This design was run with modified .lib files in place of the original ASAP7 PDK's. Gate delays, capacitances and power were changed (see the excerpt below), so these are not the results of the original ASAP7. The PDK's .lef, .gds and wire RC files are unchanged.

**config.mk**
```make
export PLATFORM = asap7
export DESIGN_NAME = vector_exec_unit
export DESIGN_NICKNAME = d
export VERILOG_FILES = /design/src/rtl/cvp14_pkg.sv /design/src/rtl/vector_exec_unit_lane_alu.sv /design/src/rtl/vector_exec_unit.sv
export SDC_FILE = /design/constraint.sdc
export NUM_CORES = 2
export LEC_CHECK = 0
export BUFFER_PORTS_ARGS = -buffer_cell BUFx2_ASAP7_75t_R
export CORE_ASPECT_RATIO = 1.75
export CORE_MARGIN = 1
export CORE_UTILIZATION = 25
export CORNER = TC
export CTS_BUF_LIST = BUFx4_ASAP7_75t_R BUFx8_ASAP7_75t_R
export DETAILED_ROUTE_END_ITERATION = 8
export GPL_TIMING_DRIVEN = 0
export SYNTH_ARGS = -nofsm -noshare
export SYNTH_HDL_FRONTEND = slang
export SYNTH_SLANG_ARGS = --single-unit
export TC_NLDM_LIB_FILES = /design/modified/asap7sc7p5t_AO_RVT_TT_nldm_211120.lib /design/modified/asap7sc7p5t_INVBUF_RVT_TT_nldm_220122.lib /design/modified/asap7sc7p5t_OA_RVT_TT_nldm_211120.lib /design/modified/asap7sc7p5t_SIMPLE_RVT_TT_nldm_211120.lib /design/modified/asap7sc7p5t_SEQ_RVT_TT_nldm_220123.lib
export TNS_END_PERCENT = 5
```
**constraint.sdc**
```tcl
# times in ps, capacitances in fF
create_clock -name clk -period 1355 [get_ports clk]
set_clock_uncertainty 20 [all_clocks]
set_input_delay 67.75 -clock clk [delete_from_list [all_inputs] [get_ports clk]]
set_output_delay 67.75 -clock clk [all_outputs]
set_load 2 [all_outputs]
```
**src/rtl/cvp14_pkg.sv**
```systemverilog
// Shared definitions for the vector core: opcodes, lane geometry
// and the execute-stage state encoding.
package cvp14_pkg;

    localparam int LANE_W    = 16;
    localparam int NUM_LANES = 16;
    localparam int RES_W     = LANE_W * NUM_LANES;

    localparam logic [3:0] FT_VADD = 4'd0;
    localparam logic [3:0] FT_VDOT = 4'd1;
    localparam logic [3:0] FT_SMUL = 4'd2;
    localparam logic [3:0] FT_SST  = 4'd3;
    localparam logic [3:0] FT_VLD  = 4'd4;
    localparam logic [3:0] FT_VST  = 4'd5;
    localparam logic [3:0] FT_SLL  = 4'd6;
    localparam logic [3:0] FT_SLH  = 4'd7;
    localparam logic [3:0] FT_J    = 4'd8;
    localparam logic [3:0] FT_NOP  = 4'd15;

    typedef enum logic [1:0] {
        ST_IDLE = 2'd0,
        ST_RUN  = 2'd1,
        ST_DONE = 2'd2
    } state_e;

    function automatic logic is_vector(input logic [3:0] ft);
        return (ft == FT_VADD) || (ft == FT_VDOT);
    endfunction

endpackage

```
**src/rtl/vector_exec_unit_lane_alu.sv**
```systemverilog
// One 16-bit lane datapath: wrapping add and low-half multiply.
module lane_alu
    import cvp14_pkg::*;
(
    input  logic [LANE_W-1:0] a,
    input  logic [LANE_W-1:0] b,
    output logic [LANE_W-1:0] sum,
    output logic [LANE_W-1:0] prod
);

    assign sum  = a + b;
    assign prod = a * b;

endmodule

```
**src/rtl/vector_exec_unit.sv**
```systemverilog
// Execute stage: iterative VADD/VDOT over lane groups, single-cycle
// scalar/address ops, start/busy/done handshake.
module vector_exec_unit
    import cvp14_pkg::*;
#(
    parameter int LANES_PER_CYCLE = 4
) (
    input  logic             clk,
    input  logic             rst,
    input  logic             start,
    input  logic [3:0]       functype,
    input  logic [RES_W-1:0] op1,
    input  logic [RES_W-1:0] op2,
    output logic             busy,
    output logic             done,
    output logic [RES_W-1:0] result
);

    localparam int IDX_W    = $clog2(NUM_LANES);
    localparam int LANE_SH  = $clog2(LANE_W);
    localparam int LAST_IDX = NUM_LANES - LANES_PER_CYCLE;

    state_e             state_q, state_d;
    logic [3:0]         ft_q, ft_d;
    logic [RES_W-1:0]   op1_q, op1_d;
    logic [RES_W-1:0]   op2_q, op2_d;
    logic [IDX_W-1:0]   idx_q, idx_d;
    logic [LANE_W-1:0]  acc_q, acc_d;
    logic [RES_W-1:0]   result_q, result_d;

    logic [LANE_W-1:0]  op1_lane [NUM_LANES];
    logic [LANE_W-1:0]  op2_lane [NUM_LANES];
    logic [IDX_W-1:0]   grp_idx  [LANES_PER_CYCLE];
    logic [LANE_W-1:0]  alu_sum  [LANES_PER_CYCLE];
    logic [LANE_W-1:0]  alu_prod [LANES_PER_CYCLE];

    logic               accept;
    logic               last_grp;
    logic [LANE_W-1:0]  dot_sum;
    logic [LANE_W-1:0]  scalar_res;

    for (genvar l = 0; l < NUM_LANES; l++) begin : g_lane_view
        assign op1_lane[l] = op1_q[l*LANE_W +: LANE_W];
        assign op2_lane[l] = op2_q[l*LANE_W +: LANE_W];
    end

    for (genvar g = 0; g < LANES_PER_CYCLE; g++) begin : g_alu
        assign grp_idx[g] = idx_q + IDX_W'(g);
        lane_alu u_lane_alu (
            .a    (op1_lane[grp_idx[g]]),
            .b    (op2_lane[grp_idx[g]]),
            .sum  (alu_sum[g]),
            .prod (alu_prod[g])
        );
    end

    assign accept   = start && (state_q != ST_RUN);
    assign last_grp = (idx_q == IDX_W'(LAST_IDX));

    always_comb begin
        dot_sum = acc_q;
        for (int g = 0; g < LANES_PER_CYCLE; g++) begin
            dot_sum = dot_sum + alu_prod[g];
        end
    end

    // Scalar ops only run with idx at 0, so ALU slot 0 sees lane 0.
    always_comb begin
        scalar_res = '0;
        unique case (1'b1)
            (ft_q == FT_SMUL): scalar_res = alu_prod[0];
            (ft_q == FT_VLD) || (ft_q == FT_VST) || (ft_q == FT_J):
                scalar_res = alu_sum[0];
            (ft_q == FT_SLL): scalar_res = {op1_q[15:8], op2_q[7:0]};
            (ft_q == FT_SLH): scalar_res = {op2_q[7:0], op1_q[7:0]};
            default: scalar_res = '0;
        endcase
    end

    always_comb begin
        state_d  = state_q;
        ft_d     = ft_q;
        op1_d    = op1_q;
        op2_d    = op2_q;
        idx_d    = idx_q;
        acc_d    = acc_q;
        result_d = result_q;

        case (state_q)
            ST_RUN: begin
                if (is_vector(ft_q)) begin
                    if (ft_q == FT_VADD) begin
                        for (int g = 0; g < LANES_PER_CYCLE; g++) begin
                            result_d[{grp_idx[g], LANE_SH'(0)} +: LANE_W] =
                                alu_sum[g];
                        end
                    end else begin
                        acc_d = dot_sum;
                    end
                    idx_d = idx_q + IDX_W'(LANES_PER_CYCLE);
                    if (last_grp) begin
                        state_d = ST_DONE;
                        if (ft_q == FT_VDOT) begin
                            result_d = {{(RES_W-LANE_W){1'b0}}, dot_sum};
                        end
                    end
                end else begin
                    result_d = {{(RES_W-LANE_W){1'b0}}, scalar_res};
                    state_d  = ST_DONE;
                end
            end
            ST_DONE: state_d = ST_IDLE;
            default: state_d = ST_IDLE;
        endcase

        if (accept) begin
            state_d = ST_RUN;
            ft_d    = functype;
            op1_d   = op1;
            op2_d   = op2;
            idx_d   = '0;
            acc_d   = '0;
        end
    end

    always_ff @(posedge clk) begin
        if (rst) begin
            state_q  <= ST_IDLE;
            ft_q     <= FT_NOP;
            op1_q    <= '0;
            op2_q    <= '0;
            idx_q    <= '0;
            acc_q    <= '0;
            result_q <= '0;
        end else begin
            state_q  <= state_d;
            ft_q     <= ft_d;
            op1_q    <= op1_d;
            op2_q    <= op2_d;
            idx_q    <= idx_d;
            acc_q    <= acc_d;
            result_q <= result_d;
        end
    end

    assign busy   = (state_q == ST_RUN);
    assign done   = (state_q == ST_DONE);
    assign result = result_q;

endmodule

```
**asap7_excerpts/config.mk**
```make
# From asap7/config.mk (excerpt)
# A value set with ?= is a default, which the design's own settings replace.
export DONT_USE_CELLS          = *x1p*_ASAP7* *xp*_ASAP7*
export DONT_USE_CELLS          += SDF* ICG*
export IO_PLACER_H             ?= M4
export IO_PLACER_V             ?= M5
export PLACE_DENSITY ?= 0.60
export MIN_ROUTING_LAYER       ?= M2
export MIN_CLK_ROUTING_LAYER   ?= M4
export MAX_ROUTING_LAYER       ?= M7
```
**asap7_excerpts/tech.lef**
```lef
# From asap7/lef/asap7_tech_1x_201209.lef (excerpt)
LAYER M1
  TYPE ROUTING ;
  DIRECTION VERTICAL ;
  PITCH 0.036 ;
  WIDTH 0.018 ;
END M1
LAYER M2
  TYPE ROUTING ;
  DIRECTION HORIZONTAL ;
  WIDTH 0.018 ;
  PITCH 0.045 0.036 ;
END M2
LAYER M3
  TYPE ROUTING ;
  DIRECTION VERTICAL ;
  PITCH 0.036 ;
  WIDTH 0.018 ;
END M3
LAYER M4
  TYPE ROUTING ;
  DIRECTION HORIZONTAL ;
  PITCH 0.048 ;
  WIDTH 0.024 ;
END M4
LAYER M5
  TYPE ROUTING ;
  DIRECTION VERTICAL ;
  PITCH 0.048 ;
  WIDTH 0.024 ;
END M5
LAYER M6
  TYPE ROUTING ;
  DIRECTION HORIZONTAL ;
  PITCH 0.064 ;
  WIDTH 0.032 ;
END M6
LAYER M7
  TYPE ROUTING ;
  DIRECTION VERTICAL ;
  PITCH 0.064 ;
  WIDTH 0.032 ;
  TYPE ROUTING ;
  DIRECTION VERTICAL ;
END M7
# From asap7/lef/asap7sc7p5t_28_R_1x_220121a.lef (excerpt)
SITE asap7sc7p5t
  CLASS CORE ;
  SIZE 0.054 BY 0.270 ;
END asap7sc7p5t
```
**asap7_excerpts/setRC.tcl**
```tcl
# From asap7/setRC.tcl (excerpt)
# kohm/um and fF/um, for estimates until the routed wires are extracted.
set_layer_rc -layer M2 -resistance 4.62311E-02 -capacitance 1.84542E-01
set_layer_rc -layer M3 -resistance 3.63251E-02 -capacitance 1.53955E-01
set_layer_rc -layer M4 -resistance 2.03083E-02 -capacitance 1.89434E-01
set_layer_rc -layer M5 -resistance 1.93005E-02 -capacitance 1.71593E-01
set_layer_rc -layer M6 -resistance 1.18619E-02 -capacitance 1.76146E-01
set_layer_rc -layer M7 -resistance 1.25311E-02 -capacitance 1.47030E-01
set_wire_rc -signal -resistance 3.23151E-02 -capacitance 1.73323E-01
set_wire_rc -clock -resistance 5.13971E-02 -capacitance 1.44549E-01
```
**asap7_excerpts/modified/cells.lib**
```liberty
/* modified .lib (not the original values) */
/* Excerpt of the modified library that the flow read. It holds, for a selection of cell families,
   the type with the most instances after synthesis. Some cells of the worst setup path after layout
   are included. Some of that path's arcs have their delay table, with only the index points near
   the path's slews and loads. Of an arc's conditions, only those that set its delay on the path are
   kept. Further tables are examples, with their first few index points only. All files have the
   units and conditions of the first. Everything else is left out. */
/* /design/modified/asap7sc7p5t_AO_RVT_TT_nldm_211120.lib (modified) */
library (asap7sc7p5t_AO_RVT_TT_nldm_211120) {
  delay_model : table_lookup;
  capacitive_load_unit (1,ff);
  leakage_power_unit : "1pW";
  time_unit : "1ps";
  voltage_unit : "1V";
  input_threshold_pct_fall : 50;
  input_threshold_pct_rise : 50;
  nom_voltage : 0.7;
  output_threshold_pct_fall : 50;
  output_threshold_pct_rise : 50;
  slew_lower_threshold_pct_fall : 10;
  slew_lower_threshold_pct_rise : 10;
  slew_upper_threshold_pct_fall : 90;
  slew_upper_threshold_pct_rise : 90;
  lu_table_template (delay_template_7x7_x1) {
    variable_1 : input_net_transition;
    variable_2 : total_output_net_capacitance;
  }
  cell (AO21x1_ASAP7_75t_R) {
    area : 0.08748;
    leakage_power () {
      value : 182;
    }
    pin (Y) {
      direction : output;
      function : "(A1 * A2) + (B)";
      timing () {
        related_pin : "A1";
        timing_sense : positive_unate;
        timing_type : combinational;
        cell_rise (delay_template_7x7_x1) {
          index_1 ("5, 10, 20");
          index_2 ("0.72, 1.44, 2.88");
          values ( \
            "10.4337, 12.4815, 16.2027", \
            "11.127, 13.1738, 16.8916", \
            "12.4004, 14.4495, 18.1748" \
          );
        }
      }
    }
    pin (A1) {
      direction : input;
      capacitance : 0.550465;
    }
    pin (A2) {
      direction : input;
      capacitance : 0.56432;
    }
    pin (B) {
      direction : input;
      capacitance : 0.56503;
    }
  }
}
/* /design/modified/asap7sc7p5t_INVBUF_RVT_TT_nldm_220122.lib (modified) */
library (asap7sc7p5t_INVBUF_RVT_TT_nldm_211120) {
  lu_table_template (delay_template_7x7_x1) {
    variable_1 : input_net_transition;
    variable_2 : total_output_net_capacitance;
  }
  power_lut_template (power_template_7x7_x1) {
    variable_1 : input_transition_time;
    variable_2 : total_output_net_capacitance;
  }
  cell (BUFx2_ASAP7_75t_R) {
    area : 0.0729;
    leakage_power () {
      value : 327.422;
    }
    pin (Y) {
      direction : output;
      function : "A";
      internal_power () {
        related_pin : "A";
        rise_power (power_template_7x7_x1) {
          index_1 ("5, 10, 20");
          index_2 ("1.44, 2.88");
          values ( \
            "0.213765, 0.223988", \
            "0.209282, 0.218656", \
            "0.19995, 0.205934" \
          );
        }
      }
    }
    pin (A) {
      direction : input;
      capacitance : 0.523593;
    }
  }
  cell (BUFx3_ASAP7_75t_R) {
    area : 0.08748;
    pin (Y) {
      direction : output;
      function : "A";
      timing () {
        related_pin : "A";
        timing_sense : positive_unate;
        timing_type : combinational;
        cell_fall (delay_template_7x7_x1) {
          index_1 ("20, 40, 80");
          index_2 ("11.52, 23.04");
          values ( \
            "32.4075, 44.3321", \
            "38.6484, 50.4605", \
            "47.3004, 59.2285" \
          );
        }
      }
    }
    pin (A) {
      direction : input;
      capacitance : 0.616998;
    }
  }
  cell (INVx1_ASAP7_75t_R) {
    area : 0.04374;
    leakage_power () {
      value : 139.152;
    }
    pin (Y) {
      direction : output;
      function : "!A";
      timing () {
        related_pin : "A";
        timing_sense : negative_unate;
        timing_type : combinational;
        cell_rise (delay_template_7x7_x1) {
          index_1 ("5, 10");
          index_2 ("0.72, 1.44");
          values ( \
            "5.52572, 7.873", \
            "6.95949, 9.29272" \
          );
        }
      }
    }
    pin (A) {
      direction : input;
      capacitance : 0.675722;
    }
  }
}
/* /design/modified/asap7sc7p5t_OA_RVT_TT_nldm_211120.lib (modified) */
library (asap7sc7p5t_OA_RVT_TT_nldm_211120) {
  lu_table_template (delay_template_7x7_x1) {
    variable_1 : input_net_transition;
    variable_2 : total_output_net_capacitance;
  }
  power_lut_template (power_template_7x7_x1) {
    variable_1 : input_transition_time;
    variable_2 : total_output_net_capacitance;
  }
  cell (OA211x2_ASAP7_75t_R) {
    area : 0.11664;
    leakage_power () {
      value : 245.591;
    }
    pin (Y) {
      direction : output;
      function : "(A1 * B * C) + (A2 * B * C)";
      timing () {
        related_pin : "A2";
        timing_sense : positive_unate;
        timing_type : combinational;
        cell_fall (delay_template_7x7_x1) {
          index_1 ("20, 40, 80, 160");
          index_2 ("1.44, 2.88, 5.76");
          values ( \
            "20.0444, 22.2587, 25.8165", \
            "23.7742, 25.9612, 29.5205", \
            "29.8447, 32.1437, 35.8023", \
            "38.3639, 40.8509, 44.6977" \
          );
        }
      }
      internal_power () {
        related_pin : "C";
        when : "(!A1 * A2 * B)";
        rise_power (power_template_7x7_x1) {
          index_1 ("5, 10");
          index_2 ("1.44, 2.88, 5.76");
          values ( \
            "0.160557, 0.165831, 0.172569", \
            "0.158875, 0.164268, 0.171469" \
          );
        }
      }
    }
    pin (A1) {
      direction : input;
      capacitance : 0.375831;
    }
    pin (A2) {
      direction : input;
      capacitance : 0.398019;
    }
    pin (B) {
      direction : input;
      capacitance : 0.303235;
    }
    pin (C) {
      direction : input;
      capacitance : 0.31143;
    }
  }
}
/* /design/modified/asap7sc7p5t_SIMPLE_RVT_TT_nldm_211120.lib (modified) */
library (asap7sc7p5t_SIMPLE_RVT_TT_nldm_211120) {
  lu_table_template (delay_template_7x7_x1) {
    variable_1 : input_net_transition;
    variable_2 : total_output_net_capacitance;
  }
  cell (AND2x2_ASAP7_75t_R) {
    area : 0.08748;
    leakage_power () {
      value : 411.911;
    }
    pin (Y) {
      direction : output;
      function : "(A * B)";
      timing () {
        related_pin : "A";
        timing_sense : positive_unate;
        timing_type : combinational;
        cell_rise (delay_template_7x7_x1) {
          index_1 ("5, 10, 20");
          index_2 ("1.44, 2.88, 5.76");
          values ( \
            "11.3805, 13.4791, 17.1251", \
            "12.0899, 14.1822, 17.8422", \
            "13.442, 15.5306, 19.1814" \
          );
        }
      }
    }
    pin (A) {
      direction : input;
      capacitance : 0.372161;
    }
    pin (B) {
      direction : input;
      capacitance : 0.405268;
    }
  }
  cell (FAx1_ASAP7_75t_R) {
    area : 0.20412;
    leakage_power () {
      value : 505.01;
    }
    pin (CON) {
      direction : output;
      function : "(!A * !B) + (!A * !CI) + (!B * !CI)";
    }
    pin (SN) {
      direction : output;
      function : "(A * B * !CI) + (A * !B * CI) + (!A * B * CI) + (!A * !B * !CI)";
      timing () {
        related_pin : "CON";
        timing_sense : negative_unate;
        timing_type : combinational_fall;
        when : "(A * B * !CI)";
        cell_fall (delay_template_7x7_x1) {
          index_1 ("40, 80");
          index_2 ("1.44, 2.88");
          values ( \
            "17.381, 23.2595", \
            "22.9112, 30.7901" \
          );
        }
      }
    }
    pin (A) {
      direction : input;
      capacitance : 1.95485;
    }
    pin (B) {
      direction : input;
      capacitance : 2.13648;
    }
    pin (CI) {
      direction : input;
      capacitance : 1.59907;
    }
  }
  cell (NAND2x1_ASAP7_75t_R) {
    area : 0.08748;
    leakage_power () {
      value : 235.388;
    }
    pin (Y) {
      direction : output;
      function : "(!A) + (!B)";
      timing () {
        related_pin : "B";
        timing_sense : negative_unate;
        timing_type : combinational;
        cell_rise (delay_template_7x7_x1) {
          index_1 ("20, 40");
          index_2 ("0.72, 1.44, 2.88");
          values ( \
            "11.5783, 14.5985, 19.7068", \
            "15.465, 19.5857, 26.001" \
          );
        }
      }
    }
    pin (A) {
      direction : input;
      capacitance : 0.851557;
    }
    pin (B) {
      direction : input;
      capacitance : 0.851685;
    }
  }
  cell (NOR2x1_ASAP7_75t_R) {
    area : 0.08748;
    leakage_power () {
      value : 123.094;
    }
    pin (Y) {
      direction : output;
      function : "(!A * !B)";
      timing () {
        related_pin : "A";
        timing_sense : negative_unate;
        timing_type : combinational;
        cell_rise (delay_template_7x7_x1) {
          index_1 ("5, 10, 20");
          index_2 ("0.72, 1.44");
          values ( \
            "5.31779, 6.92535", \
            "6.17932, 7.79957", \
            "7.54718, 9.3501" \
          );
        }
      }
    }
    pin (A) {
      direction : input;
      capacitance : 0.86117;
    }
    pin (B) {
      direction : input;
      capacitance : 0.874775;
    }
  }
  cell (OR2x2_ASAP7_75t_R) {
    area : 0.08748;
    leakage_power () {
      value : 273.339;
    }
    pin (Y) {
      direction : output;
      function : "(A) + (B)";
      timing () {
        related_pin : "B";
        timing_sense : positive_unate;
        timing_type : combinational;
        cell_fall (delay_template_7x7_x1) {
          index_1 ("5, 10");
          index_2 ("1.44, 2.88");
          values ( \
            "23.195, 26.7037", \
            "24.5807, 28.073" \
          );
        }
      }
    }
    pin (A) {
      direction : input;
      capacitance : 0.420575;
    }
    pin (B) {
      direction : input;
      capacitance : 0.432234;
    }
  }
  cell (XNOR2x2_ASAP7_75t_R) {
    area : 0.16038;
    leakage_power () {
      value : 527.478;
    }
    pin (Y) {
      direction : output;
      function : "(A * B) + (!A * !B)";
      timing () {
        related_pin : "A";
        timing_sense : negative_unate;
        timing_type : combinational;
        when : "!B";
        cell_rise (delay_template_7x7_x1) {
          index_1 ("5, 10, 20");
          index_2 ("1.44, 2.88");
          values ( \
            "28.0657, 31.2841", \
            "29.3677, 32.5776", \
            "31.8255, 35.032" \
          );
        }
      }
    }
    pin (A) {
      direction : input;
      capacitance : 0.855936;
    }
    pin (B) {
      direction : input;
      capacitance : 0.827506;
    }
  }
}
/* /design/modified/asap7sc7p5t_SEQ_RVT_TT_nldm_220123.lib (modified) */
library (asap7sc7p5t_SEQ_RVT_TT_nldm_220123) {
  lu_table_template (delay_template_7x7) {
    variable_1 : input_net_transition;
    variable_2 : total_output_net_capacitance;
  }
  power_lut_template (passive_power_template_7x1) {
    variable_1 : input_transition_time;
  }
  cell (DFFHQNx1_ASAP7_75t_R) {
    area : 0.2916;
    leakage_power () {
      value : 296.361;
    }
    pin (QN) {
      direction : output;
      function : "IQN";
      timing () {
        related_pin : "CLK";
        timing_sense : non_unate;
        timing_type : rising_edge;
        cell_fall (delay_template_7x7) {
          index_1 ("10, 20");
          index_2 ("2.88, 5.76");
          values ( \
            "54.6148, 65.7988", \
            "57.5589, 68.7457" \
          );
        }
      }
    }
    pin (CLK) {
      direction : input;
      capacitance : 0.422515;
      internal_power () {
        when : "(!D * !QN)";
        fall_power (passive_power_template_7x1) {
          index_1 ("5, 10");
          values ( \
            "0.568099, 0.564701" \
          );
        }
      }
    }
    pin (D) {
      direction : input;
      capacitance : 0.497352;
    }
    ff (IQN,IQNN) {
      clocked_on : "CLK";
      next_state : "!D";
    }
  }
}
```
(results with the modified .lib)
# [Yosys cells after proc, flatten, opt, wreduce, memory -nomap -nowiden]
# Cells that the tools add are included.
[word_totals] ff_bits=794 input_bits=519 out_inout_bits=258 wordCells=105
[classes] mux=37 n_addsub=16 order_cmp=4 n_reduce_logical=9 shift=8 n_eq_ne=13 mul=4 n_bitwise=6
[op_table] op="bitwise mux 256 bit" n=4
[op_table] op="two-way mux 256 bit" n=4
[op_table] op="variable shift 16 x 10 -> 256 bit (first input constant)" n=4
[op_table] op="indexed part select 16 x 10 -> 256 bit" n=4
[op_table] op="binary-select mux 16 bit (select 4 bit)" n=8
[op_table] op="two-way mux 16 bit" n=16
[op_table] op="adder 16 bit" n=8
[op_table] op="multiplier 16 x 16 -> 16 bit" n=4
[op_table] op="case mux 16 bit (4 select lines)" n=1
[op_table] op="negator 8 -> 10 bit" n=4
[op_table] op="greater-or-equal comparator 5 bit (second input constant)" n=4
[op_table] op="inverter 4 -> 5 bit" n=4
[op_table] op="== test 4 x 3 -> 1 bit (second input constant)" n=4
[op_table] op="adder 4 x 2 -> 4 bit (second input constant)" n=2
[op_table] op="== test 4 bit (second input constant)" n=2
[op_table] op="adder 4 x 1 -> 4 bit (second input constant)" n=1
[op_table] op="adder 4 x 3 -> 4 bit (second input constant)" n=1
[op_table] op="== test 4 x 1 -> 1 bit (second input constant)" n=1
[op_table] op="== test 4 x 2 -> 1 bit (second input constant)" n=1
[op_table] op="logical NOT 4 bit" n=1
[op_table] op="two-way mux 2 bit" n=2
[op_table] op="inequality test 4 bit (second input constant)" n=1
[op_table] op="logical OR 1 bit" n=3
[op_table] op="AND reduction 3 bit" n=1
[op_table] op="10 further kinds" n=12

# [Depth between registers and ports, before layout]
[depth] depth_word=14 ltp_mapped=45 depth_no_buf=37

# [Cells and area by module]
# A second synthesis with hierarchy kept.
[unflattened] hier_cells=7643 area_unflattened_um2=891.567
[modules_own_cells] mod="vector_exec_unit" area_per_inst_um2=601.367 seq_area_each_um2=230.947 n_inst=1 cells_each=5073
[modules_own_cells] mod="lane_alu (g_alu[0].u_lane_alu ...)" area_per_inst_um2=72.638 seq_area_each_um2=0.000 n_inst=2 cells_each=643
[modules_own_cells] mod="lane_alu (g_alu[2].u_lane_alu ...)" area_per_inst_um2=72.463 seq_area_each_um2=0.000 n_inst=2 cells_each=642

# [Worst setup path before layout]
# OpenSTA, ideal clock, no wires.
[synth_path] path_type="flip-flop to flip-flop" from="register idx_q[2]" to="register result_q[15] (netlist: result[15])" arrival_ps=1081.0 setup_ps=18.6 period_less_slack_ps=1119.6 n_path_buf=7 slack_ps=235.4 path_stages_with_launch=42 required_ps=1316.4 path_cell_list="DFFHQNx1 -> BUFx6f -> BUFx12f -> BUFx6f -> OA211x2 -> OR2x2 -> BUFx2 -> BUFx2 -> BUFx2 -> AND2x2 -> FAx1 -> INVx1 -> FAx1 -> INVx1 -> AND3x1 -> BUFx2 -> FAx1 -> XOR2x2 -> (+6 left out) -> MAJx2 -> MAJx2 -> XNOR2x2 -> FAx1 -> FAx1 -> INVx1 -> FAx1 -> XNOR2x2 -> XNOR2x2 -> XNOR2x2 -> XNOR2x2 -> XNOR2x2 -> XNOR2x1 -> XNOR2x1 -> XNOR2x1 -> XNOR2x1 -> AO221x1 -> AOI221x1"
[synth_via] elab_chain_cells=14 word_cells_on_any_way=65 cone_classes="add/sub: 15; mul: 4; eq/ne: 1; shift: 8; mux: 33; bitwise: 4"
[synth_rtl] item="from (decl)" line="vector_exec_unit.sv:27" text="logic [IDX_W-1:0] idx_q, idx_d;"
[synth_rtl] item="from (signal assigned)" line="vector_exec_unit.sv:140" text="idx_q <= idx_d;"
[synth_rtl] item="parallel branches: the longest is 13 deep, another holds multiplier 16 x 16 -> 16 bit"
[synth_rtl] item="two-way mux 256 bit (*)" line="vector_exec_unit.sv:91" text="if (is_vector(ft_q)) begin"
[synth_rtl] item="to (signal assigned)" line="vector_exec_unit.sv:142" text="result_q <= result_d;"
[synth_rtl] item="to (decl)" line="vector_exec_unit.sv:29" text="logic [RES_W-1:0] result_q, result_d;"
# Every way passes the cells marked *. The select of a mux whose other input is x is not followed.
# A chain may end at the register's enable or synchronous reset.

# [Worst setup path in the final report]
[layout_path] from="register idx_q[2]" to="register acc_q[15]"
[layout_via] elab_chain_cells=9 word_cells_on_any_way=39 cone_classes="add/sub: 7; mul: 4; mux: 24; bitwise: 4"
[layout_rtl] item="inverter 4 -> 5 bit (not written as such) / adder 4 x 1 -> 4 bit (equally long branches)" line="vector_exec_unit.sv:50, vector_exec_unit.sv:51, vector_exec_unit.sv:48"
[layout_rtl] item="binary-select mux 16 bit (select 4 bit), or another cell as far along" line="vector_exec_unit.sv:50" text=".a (op1_lane[grp_idx[g]]),"
[layout_rtl] item="two-way mux 16 bit (not written as such), or another cell as far along" line="vector_exec_unit.sv:50"
[layout_rtl] item="two-way mux 16 bit, on equally long branches" line="vector_exec_unit.sv:50, vector_exec_unit.sv:51"
[layout_rtl] item="multiplier 16 x 16 -> 16 bit, or another cell as far along" line="vector_exec_unit_lane_alu.sv:12" text="assign prod = a * b;"
[layout_rtl] item="adder 16 bit / multiplier 16 x 16 -> 16 bit (equally long branches)" line="vector_exec_unit.sv:63, vector_exec_unit_lane_alu.sv:12"
[layout_rtl] item="adder 16 bit (2 in a row)" line="vector_exec_unit.sv:63" text="dot_sum = dot_sum + alu_prod[g];"
[layout_rtl] item="adder 16 bit (*)" line="vector_exec_unit.sv:63"
[layout_rtl] item="to (signal assigned)" line="vector_exec_unit.sv:133" text="acc_q <= '0;"
[layout_rtl] item="to (signal assigned)" line="vector_exec_unit.sv:141" text="acc_q <= acc_d;"
[layout_rtl] item="to (decl)" line="vector_exec_unit.sv:28" text="logic [LANE_W-1:0] acc_q, acc_d;"
# Every way passes the cells marked *; elsewhere a longest branch is shown, timed or not. The select of a mux whose other input is x is not followed.

# [Use of the excerpt's cells after synthesis]
[synth_cell_usage] lib_cell="BUFx2" n=1129 area_um2=82.304
[synth_cell_usage] lib_cell="INVx1" n=1088 area_um2=47.589
[synth_cell_usage] lib_cell="OA211x2" n=848 area_um2=98.911
[synth_cell_usage] lib_cell="DFFHQNx1" n=792 area_um2=230.947
[synth_cell_usage] lib_cell="NAND2x1" n=725 area_um2=63.423
[synth_cell_usage] lib_cell="AO21x1" n=475 area_um2=41.553
[synth_cell_usage] lib_cell="AND2x2" n=449 area_um2=39.279
[synth_cell_usage] lib_cell="FAx1" n=390 area_um2=79.607
[synth_cell_usage] lib_cell="XNOR2x2" n=267 area_um2=42.821
[synth_cell_usage] lib_cell="NOR2x1" n=164 area_um2=14.347
[synth_cell_usage] lib_cell="OR2x2" n=162 area_um2=14.172
[synth_cell_usage] lib_cell="BUFx3" n=14 area_um2=1.225
[synth_cell_usage] lib_cell="types not in the excerpt (30)" n=777 area_um2=106.711
[synth_cell_usage] lib_cell="all cells" n=7280 area_um2=862.888

# [Cell delays on the worst setup path of the routed design]
# With extracted wires. A load is pins plus wire; the timer also models wire resistance, so a delay can differ from the table's value at that load.
[layout_path_start] path_type="flip-flop to flip-flop" launch_clk_at_ps=104.4
[layout_arcs] lib_cell="DFFHQNx1" pins="CLK to QN" edge_in_out="rise to fall" input_wire_delay_ps=0.0 input_transition_ps=15.3 fanout=1 load_cap_fF=3.24 arc_delay_ps=57.2
[layout_arcs] lib_cell="BUFx6f" pins="A to Y" edge_in_out="fall to fall" input_wire_delay_ps=1.0 input_transition_ps=34.6 fanout=8 load_cap_fF=13.21 arc_delay_ps=30.0
[layout_arcs] lib_cell="BUFx3" pins="A to Y" edge_in_out="fall to fall" input_wire_delay_ps=1.6 input_transition_ps=20.9 fanout=10 load_cap_fF=18.00 arc_delay_ps=34.5
[layout_arcs] lib_cell="BUFx3" pins="A to Y" edge_in_out="fall to fall" input_wire_delay_ps=11.0 input_transition_ps=57.6 fanout=10 load_cap_fF=15.73 arc_delay_ps=42.0
[layout_arcs] lib_cell="OA211x2" pins="A2 to Y" edge_in_out="fall to fall" input_wire_delay_ps=11.2 input_transition_ps=54.3 fanout=2 load_cap_fF=1.85 arc_delay_ps=26.5
[layout_arcs] lib_cell="OR2x2" pins="B to Y" edge_in_out="fall to fall" input_wire_delay_ps=0.2 input_transition_ps=9.8 fanout=1 load_cap_fF=0.62 arc_delay_ps=22.6
[layout_arcs] lib_cell="BUFx2" pins="A to Y" edge_in_out="fall to fall" input_wire_delay_ps=0.0 input_transition_ps=8.5 fanout=5 load_cap_fF=7.65 arc_delay_ps=28.5
[layout_arcs] lib_cell="BUFx2" pins="A to Y" edge_in_out="fall to fall" input_wire_delay_ps=1.9 input_transition_ps=30.8 fanout=10 load_cap_fF=7.16 arc_delay_ps=35.2
[layout_arcs] lib_cell="NAND2x1" pins="A to Y" edge_in_out="fall to rise" input_wire_delay_ps=0.4 input_transition_ps=28.6 fanout=1 load_cap_fF=2.06 arc_delay_ps=21.1
[layout_arcs] lib_cell="FAx1" pins="A to SN" edge_in_out="rise to fall" input_wire_delay_ps=0.1 input_transition_ps=26.5 fanout=1 load_cap_fF=2.43 arc_delay_ps=56.4
[layout_arcs] lib_cell="FAx1" pins="A to CON" edge_in_out="fall to rise" input_wire_delay_ps=0.4 input_transition_ps=56.9 fanout=2 load_cap_fF=1.93 arc_delay_ps=32.1
[layout_arcs] lib_cell="FAx1" pins="CON to SN" edge_in_out="rise to fall" input_wire_delay_ps=0.0 input_transition_ps=43.2 fanout=1 load_cap_fF=1.49 arc_delay_ps=17.9
[layout_arcs] lib_cell="(+20 left out)"
[layout_arcs] lib_cell="XNOR2x2" pins="B to Y" edge_in_out="rise to fall" input_wire_delay_ps=1.2 input_transition_ps=51.4 fanout=1 load_cap_fF=2.22 arc_delay_ps=44.1
[layout_arcs] lib_cell="XNOR2x2" pins="A to Y" edge_in_out="fall to rise" input_wire_delay_ps=0.6 input_transition_ps=15.0 fanout=1 load_cap_fF=1.81 arc_delay_ps=31.2
[layout_arcs] lib_cell="XNOR2x2" pins="B to Y" edge_in_out="rise to fall" input_wire_delay_ps=0.5 input_transition_ps=13.9 fanout=1 load_cap_fF=0.85 arc_delay_ps=34.1
[layout_arcs] lib_cell="XNOR2x2" pins="B to Y" edge_in_out="fall to rise" input_wire_delay_ps=0.1 input_transition_ps=9.5 fanout=1 load_cap_fF=1.02 arc_delay_ps=27.7
[layout_arcs] lib_cell="XNOR2x2" pins="A to Y" edge_in_out="rise to fall" input_wire_delay_ps=0.1 input_transition_ps=10.2 fanout=1 load_cap_fF=1.48 arc_delay_ps=34.5
[layout_arcs] lib_cell="XNOR2x1" pins="A to Y" edge_in_out="fall to fall" input_wire_delay_ps=0.1 input_transition_ps=11.7 fanout=1 load_cap_fF=2.11 arc_delay_ps=23.3
[layout_arcs] lib_cell="XNOR2x1" pins="A to Y" edge_in_out="fall to fall" input_wire_delay_ps=0.4 input_transition_ps=19.7 fanout=1 load_cap_fF=1.39 arc_delay_ps=23.9
[layout_arcs] lib_cell="XNOR2x1" pins="B to Y" edge_in_out="fall to fall" input_wire_delay_ps=0.1 input_transition_ps=15.1 fanout=1 load_cap_fF=5.87 arc_delay_ps=33.1
[layout_arcs] lib_cell="XNOR2x1" pins="A to Y" edge_in_out="fall to fall" input_wire_delay_ps=5.7 input_transition_ps=47.5 fanout=2 load_cap_fF=2.75 arc_delay_ps=34.3
[layout_arcs] lib_cell="NAND2x1" pins="B to Y" edge_in_out="fall to rise" input_wire_delay_ps=0.4 input_transition_ps=28.6 fanout=1 load_cap_fF=0.35 arc_delay_ps=11.4
[layout_arcs] lib_cell="OA211x2" pins="B to Y" edge_in_out="rise to rise" input_wire_delay_ps=0.0 input_transition_ps=11.2 fanout=1 load_cap_fF=1.26 arc_delay_ps=15.6
[layout_arcs] lib_cell="BUFx6f" pins="A to Y" edge_in_out="rise to rise" input_wire_delay_ps=0.1 input_transition_ps=7.6 fanout=1 load_cap_fF=0.54 arc_delay_ps=12.8
[layout_path_end] arrival_ps=1386.1 required_ps=1431.5 slack_ps=45.4

(results with the modified .lib)
==> metrics.txt <==
status=completed; switching pwr=roughly 1000 uW; Cells after Synth=7280; Inserted Clock Buffers=slightly above 90; post-route ant nets=0; fin util=0.313; r2r setup slk=roughly 45 ps; compound-gate portion of the synthesized area=0.220; Clk pwr share=0.224; internal power=1820 uW; Worst Max-Slew Pin Slew=228 ps; Hold Vio Cnt, Final=0; Yosys top cell by area=DFFHQNx1; Reg power frac=0.265; Antenna diodes=0; crit path kind=reg2reg; Clk Tree Root Cell=BUFx8; Final HPWL DP=around 32000 um; Final min period=around 1300 ps; proportion of layout cells with a drive suffix above 1=0.582; PwrDens=between 2000 and 3000 nW/um^2; placed inst area=between 900 and 1000 sq um; crit path max fanout=10; initial core utilization=0.251; Congestion Overflow GR=0; core footprint=3440 sq um; global-route wire length before repair=between 50000 and 60000 um; clock-pin slew on the worst setup and hold paths=16 ps; Setup crit start=idx_q[2]$_SDFFE_PP0P_; Switching Fraction=0.364; Setup violations, final=0; final setup TNS=0 ps; die area=roughly 3700 sq um; H-tree Lvls=3; RSZ-0062 raised after global routing=no; via density per instance=around 7.3; Synth top area share=0.268; overall routed net length=approximately 38000 um; largest family of logic cells by synthesized area=compound AO/OA/AOI/OAI gates; vias in the first global route=between 60000 and 70000; final worst slack=~45 ps; Critical Path Slowest Stage Cell=DFFHQNx1; startpoint types=flip-flop; area share of fa/ha/maj cells after synthesis=0.106; critical path data required time=about 1400 ps; top cells by area, synth=DFFHQNx1, OA211x2, BUFx2; slew margin rel.=0.286; Crit. End Element=flip-flop; combinational share of power=0.512; synth unique cells=42; CTS sink cnt=just under 800; Area growth syn-to-layout=24.7%; DR DRC count=0; Core Rows=between 200 and 300; Worst Setup EP=acc_q[15]$_SDFFE_PP0P_; WL/cell=approximately 3.6 um; Post-synth ARST share=0; Synth Flop Type=DFFHQNx1; worst vdd ir=~2700 uV; pin count of the biggest net entering global routing=15; Final Cycle Share=0.966; Die Span Y=79.7 um; detailed-route via count=approximately 76000; gpl congestion=around 0.68; Post-Syn Area=between 800 and 900 sq um; Simple-Gate Fraction of Synth Area=0.164; Critical R2R Capture=acc_q[15]$_SDFFE_PP0P_; r2r worst-path depth=41; synth warn=1; WP data arrival=1386 ps; Detailed Routing Iterations Pass 1=6; xor and xnor area share after synthesis=0.0828; Fmax achieved=between 700 and 800 MHz; worst r2r src=idx_q[2]$_SDFFE_PP0P_; dpl ws=17.4 ps; Slew Viols, Final=0; Static Leak=about 2.1 uW; HP Class=in2reg; iteration-0 DRC count of the detailed router=approximately 1700; max-cap viol count=0; I/O Pins=roughly 800; Max clock buf depth=3; Yosys reg bits=792; nets=around 11000; Critical Path Most Common Cell=FAx1; Seq/Total Area, Yosys=0.268; worst skew pair latency=about 110 ps; die extent in x=between 40 and 50 um; mean post-synth cell area=roughly 0.12 sq um; CTS tree=built; Overall Global Routing Usage=0.120; port bufs=about 780; Final Cell Area=1080 sq um; CP max stage delay=between 50 and 60 ps; Syn Nets=8189
routing by layer:
layer  vias to the layer above  global-route usage  wire (um)
M7                           -             0.00520        200
M6                          30            0.000251         23
M5                          42              0.0564       2870
M4                         997              0.0335       4230
M3                        6052               0.258      19000
M2                       42600               0.230      11600
M1                       26700                   -          -
cell usage in the layout, fill, tap and decap left out, drive strengths merged:
cell type / count
NOR3: 1
OR3: 29
OA222: 2
FA: 390
OR2: 162
AND5: 4
INV: 1115
AO222: 1
AO32: 26
AOI211: 3
AO31: 1
AND2: 449
AOI21: 22
MAJ: 92
OA21: 62
AOI22: 14
OA211: 848
NAND3: 4
OR4: 3
AO21: 476
AND4: 6
XNOR2: 320
OA22: 32
NAND2: 726
XOR2: 120
BUF: 3619
OAI21: 19
NOR2: 164
AOI221: 6
AND3: 63
CKINVDC: 2
AO22: 10
DFFHQN: 792
AO221: 59
OAI22: 109
cells in the mapped netlist, types with 4 or more instances:
library cell / count
AND2x2: 449
AND3x1: 63
AND4x1: 6
AND5x1: 4
AO21x1: 475
AO221x1: 59
AO22x1: 10
AO32x1: 26
AOI21x1: 22
AOI221x1: 6
AOI22x1: 14
BUFx12f: 13
BUFx2: 1129
BUFx3: 14
BUFx4f: 5
BUFx6f: 16
DFFHQNx1: 792
FAx1: 390
INVx1: 1088
MAJx2: 92
NAND2x1: 725
NAND3x1: 4
NOR2x1: 164
OA211x2: 848
OA21x2: 62
OA22x2: 32
OAI21x1: 19
OAI22x1: 109
OR2x2: 162
OR3x1: 29
XNOR2x1: 53
XNOR2x2: 267
XOR2x1: 10
XOR2x2: 110
what timing repair did:
action / 4_1_cts / 5_1_grt
gates resized for setup: 0 / 3
setup buffers: 0 / 3
hold buffers: 1535 / 0
endpoints found under the setup margin: 0 / 2
endpoints found under the hold margin: 531 / 0
kinds of logic (layout without fill, tap and decap cells):
logic type	count (synthesis)	in the layout
AOI/OAI and AO/OA	1690	1690
xor gates and xnor gates	440	440
adders and majority gates	482	482
buffers and inverters	2265	4736
DFF	792	792
and+or+nand+nor	1611	1611
worst min path at each step:
stage                         endpoint  depth (start not counted)                     from
3_3_place_gp   result[43]$_SDFFE_PP0P_                          1  result[43]$_SDFFE_PP0P_
3_5_place_dp   result[43]$_SDFFE_PP0P_                          1  result[43]$_SDFFE_PP0P_
2_1_floorplan  result[27]$_SDFFE_PP0P_                          1  result[27]$_SDFFE_PP0P_
4_1_cts        op1_q[123]$_SDFFE_PP0P_                          5                 op1[123]
5_1_grt        op1_q[207]$_SDFFE_PP0P_                          5                 op1[207]
6_report       op1_q[211]$_SDFFE_PP0P_                          5                 op1[211]
power groups by stage:
stage | registers, uW | logic, uW | clock network, uW
global placement | 776 | 1370 | 0
CTS | 757 | 1480 | 636
global route | 757 | 1530 | 660
finish | 757 | 1460 | 639
floorplan | 770 | 1070 | 0
detailed placement | 776 | 1370 | 0
worst max-delay path: cells and delay by family (launching register included):
family / cells / cell delay, ps
buffers and inverters: 10 / 257
XOR/XNOR: 11 / 361
flip-flops: 1 / 57
AND/OR/NAND/NOR: 4 / 70
AO/OA/AOI/OAI: 3 / 51
adder cells (fa/ha/maj): 13 / 443
per-stage QoR:
step                      total power (uW)  hold WS (ps)  std cells
after CTS                             2870        0.0137      10500
after detailed placement              2150          21.5       8774
after floorplan                       1840          19.9       7280
after global routing                  2940          5.91      10500
after global placement                2150          21.2       8773
final                                 2860          15.3      10500
state kept, by name, summed over array words and instances, names as in the netlist:
name and cells:
idx_q 2, result 256, acc_q 16, op1_q 256, op2_q 256, ft_q 4
state_q 2
area by class of cell:
class | instances | area [sq um]
well taps | 718 | 20.9
repair buffers | 2314 | 169
fillers | 15800 | 2360
clock inverters | 29 | 2.74
plain buffers | 1174 | 89.7
flip-flops and latches | 792 | 231
inverters | 1088 | 47.6
clock buffers | 131 | 21.0
multi-input cells | 4223 | 494
Note: power is estimated with default switching activity, not from simulation.
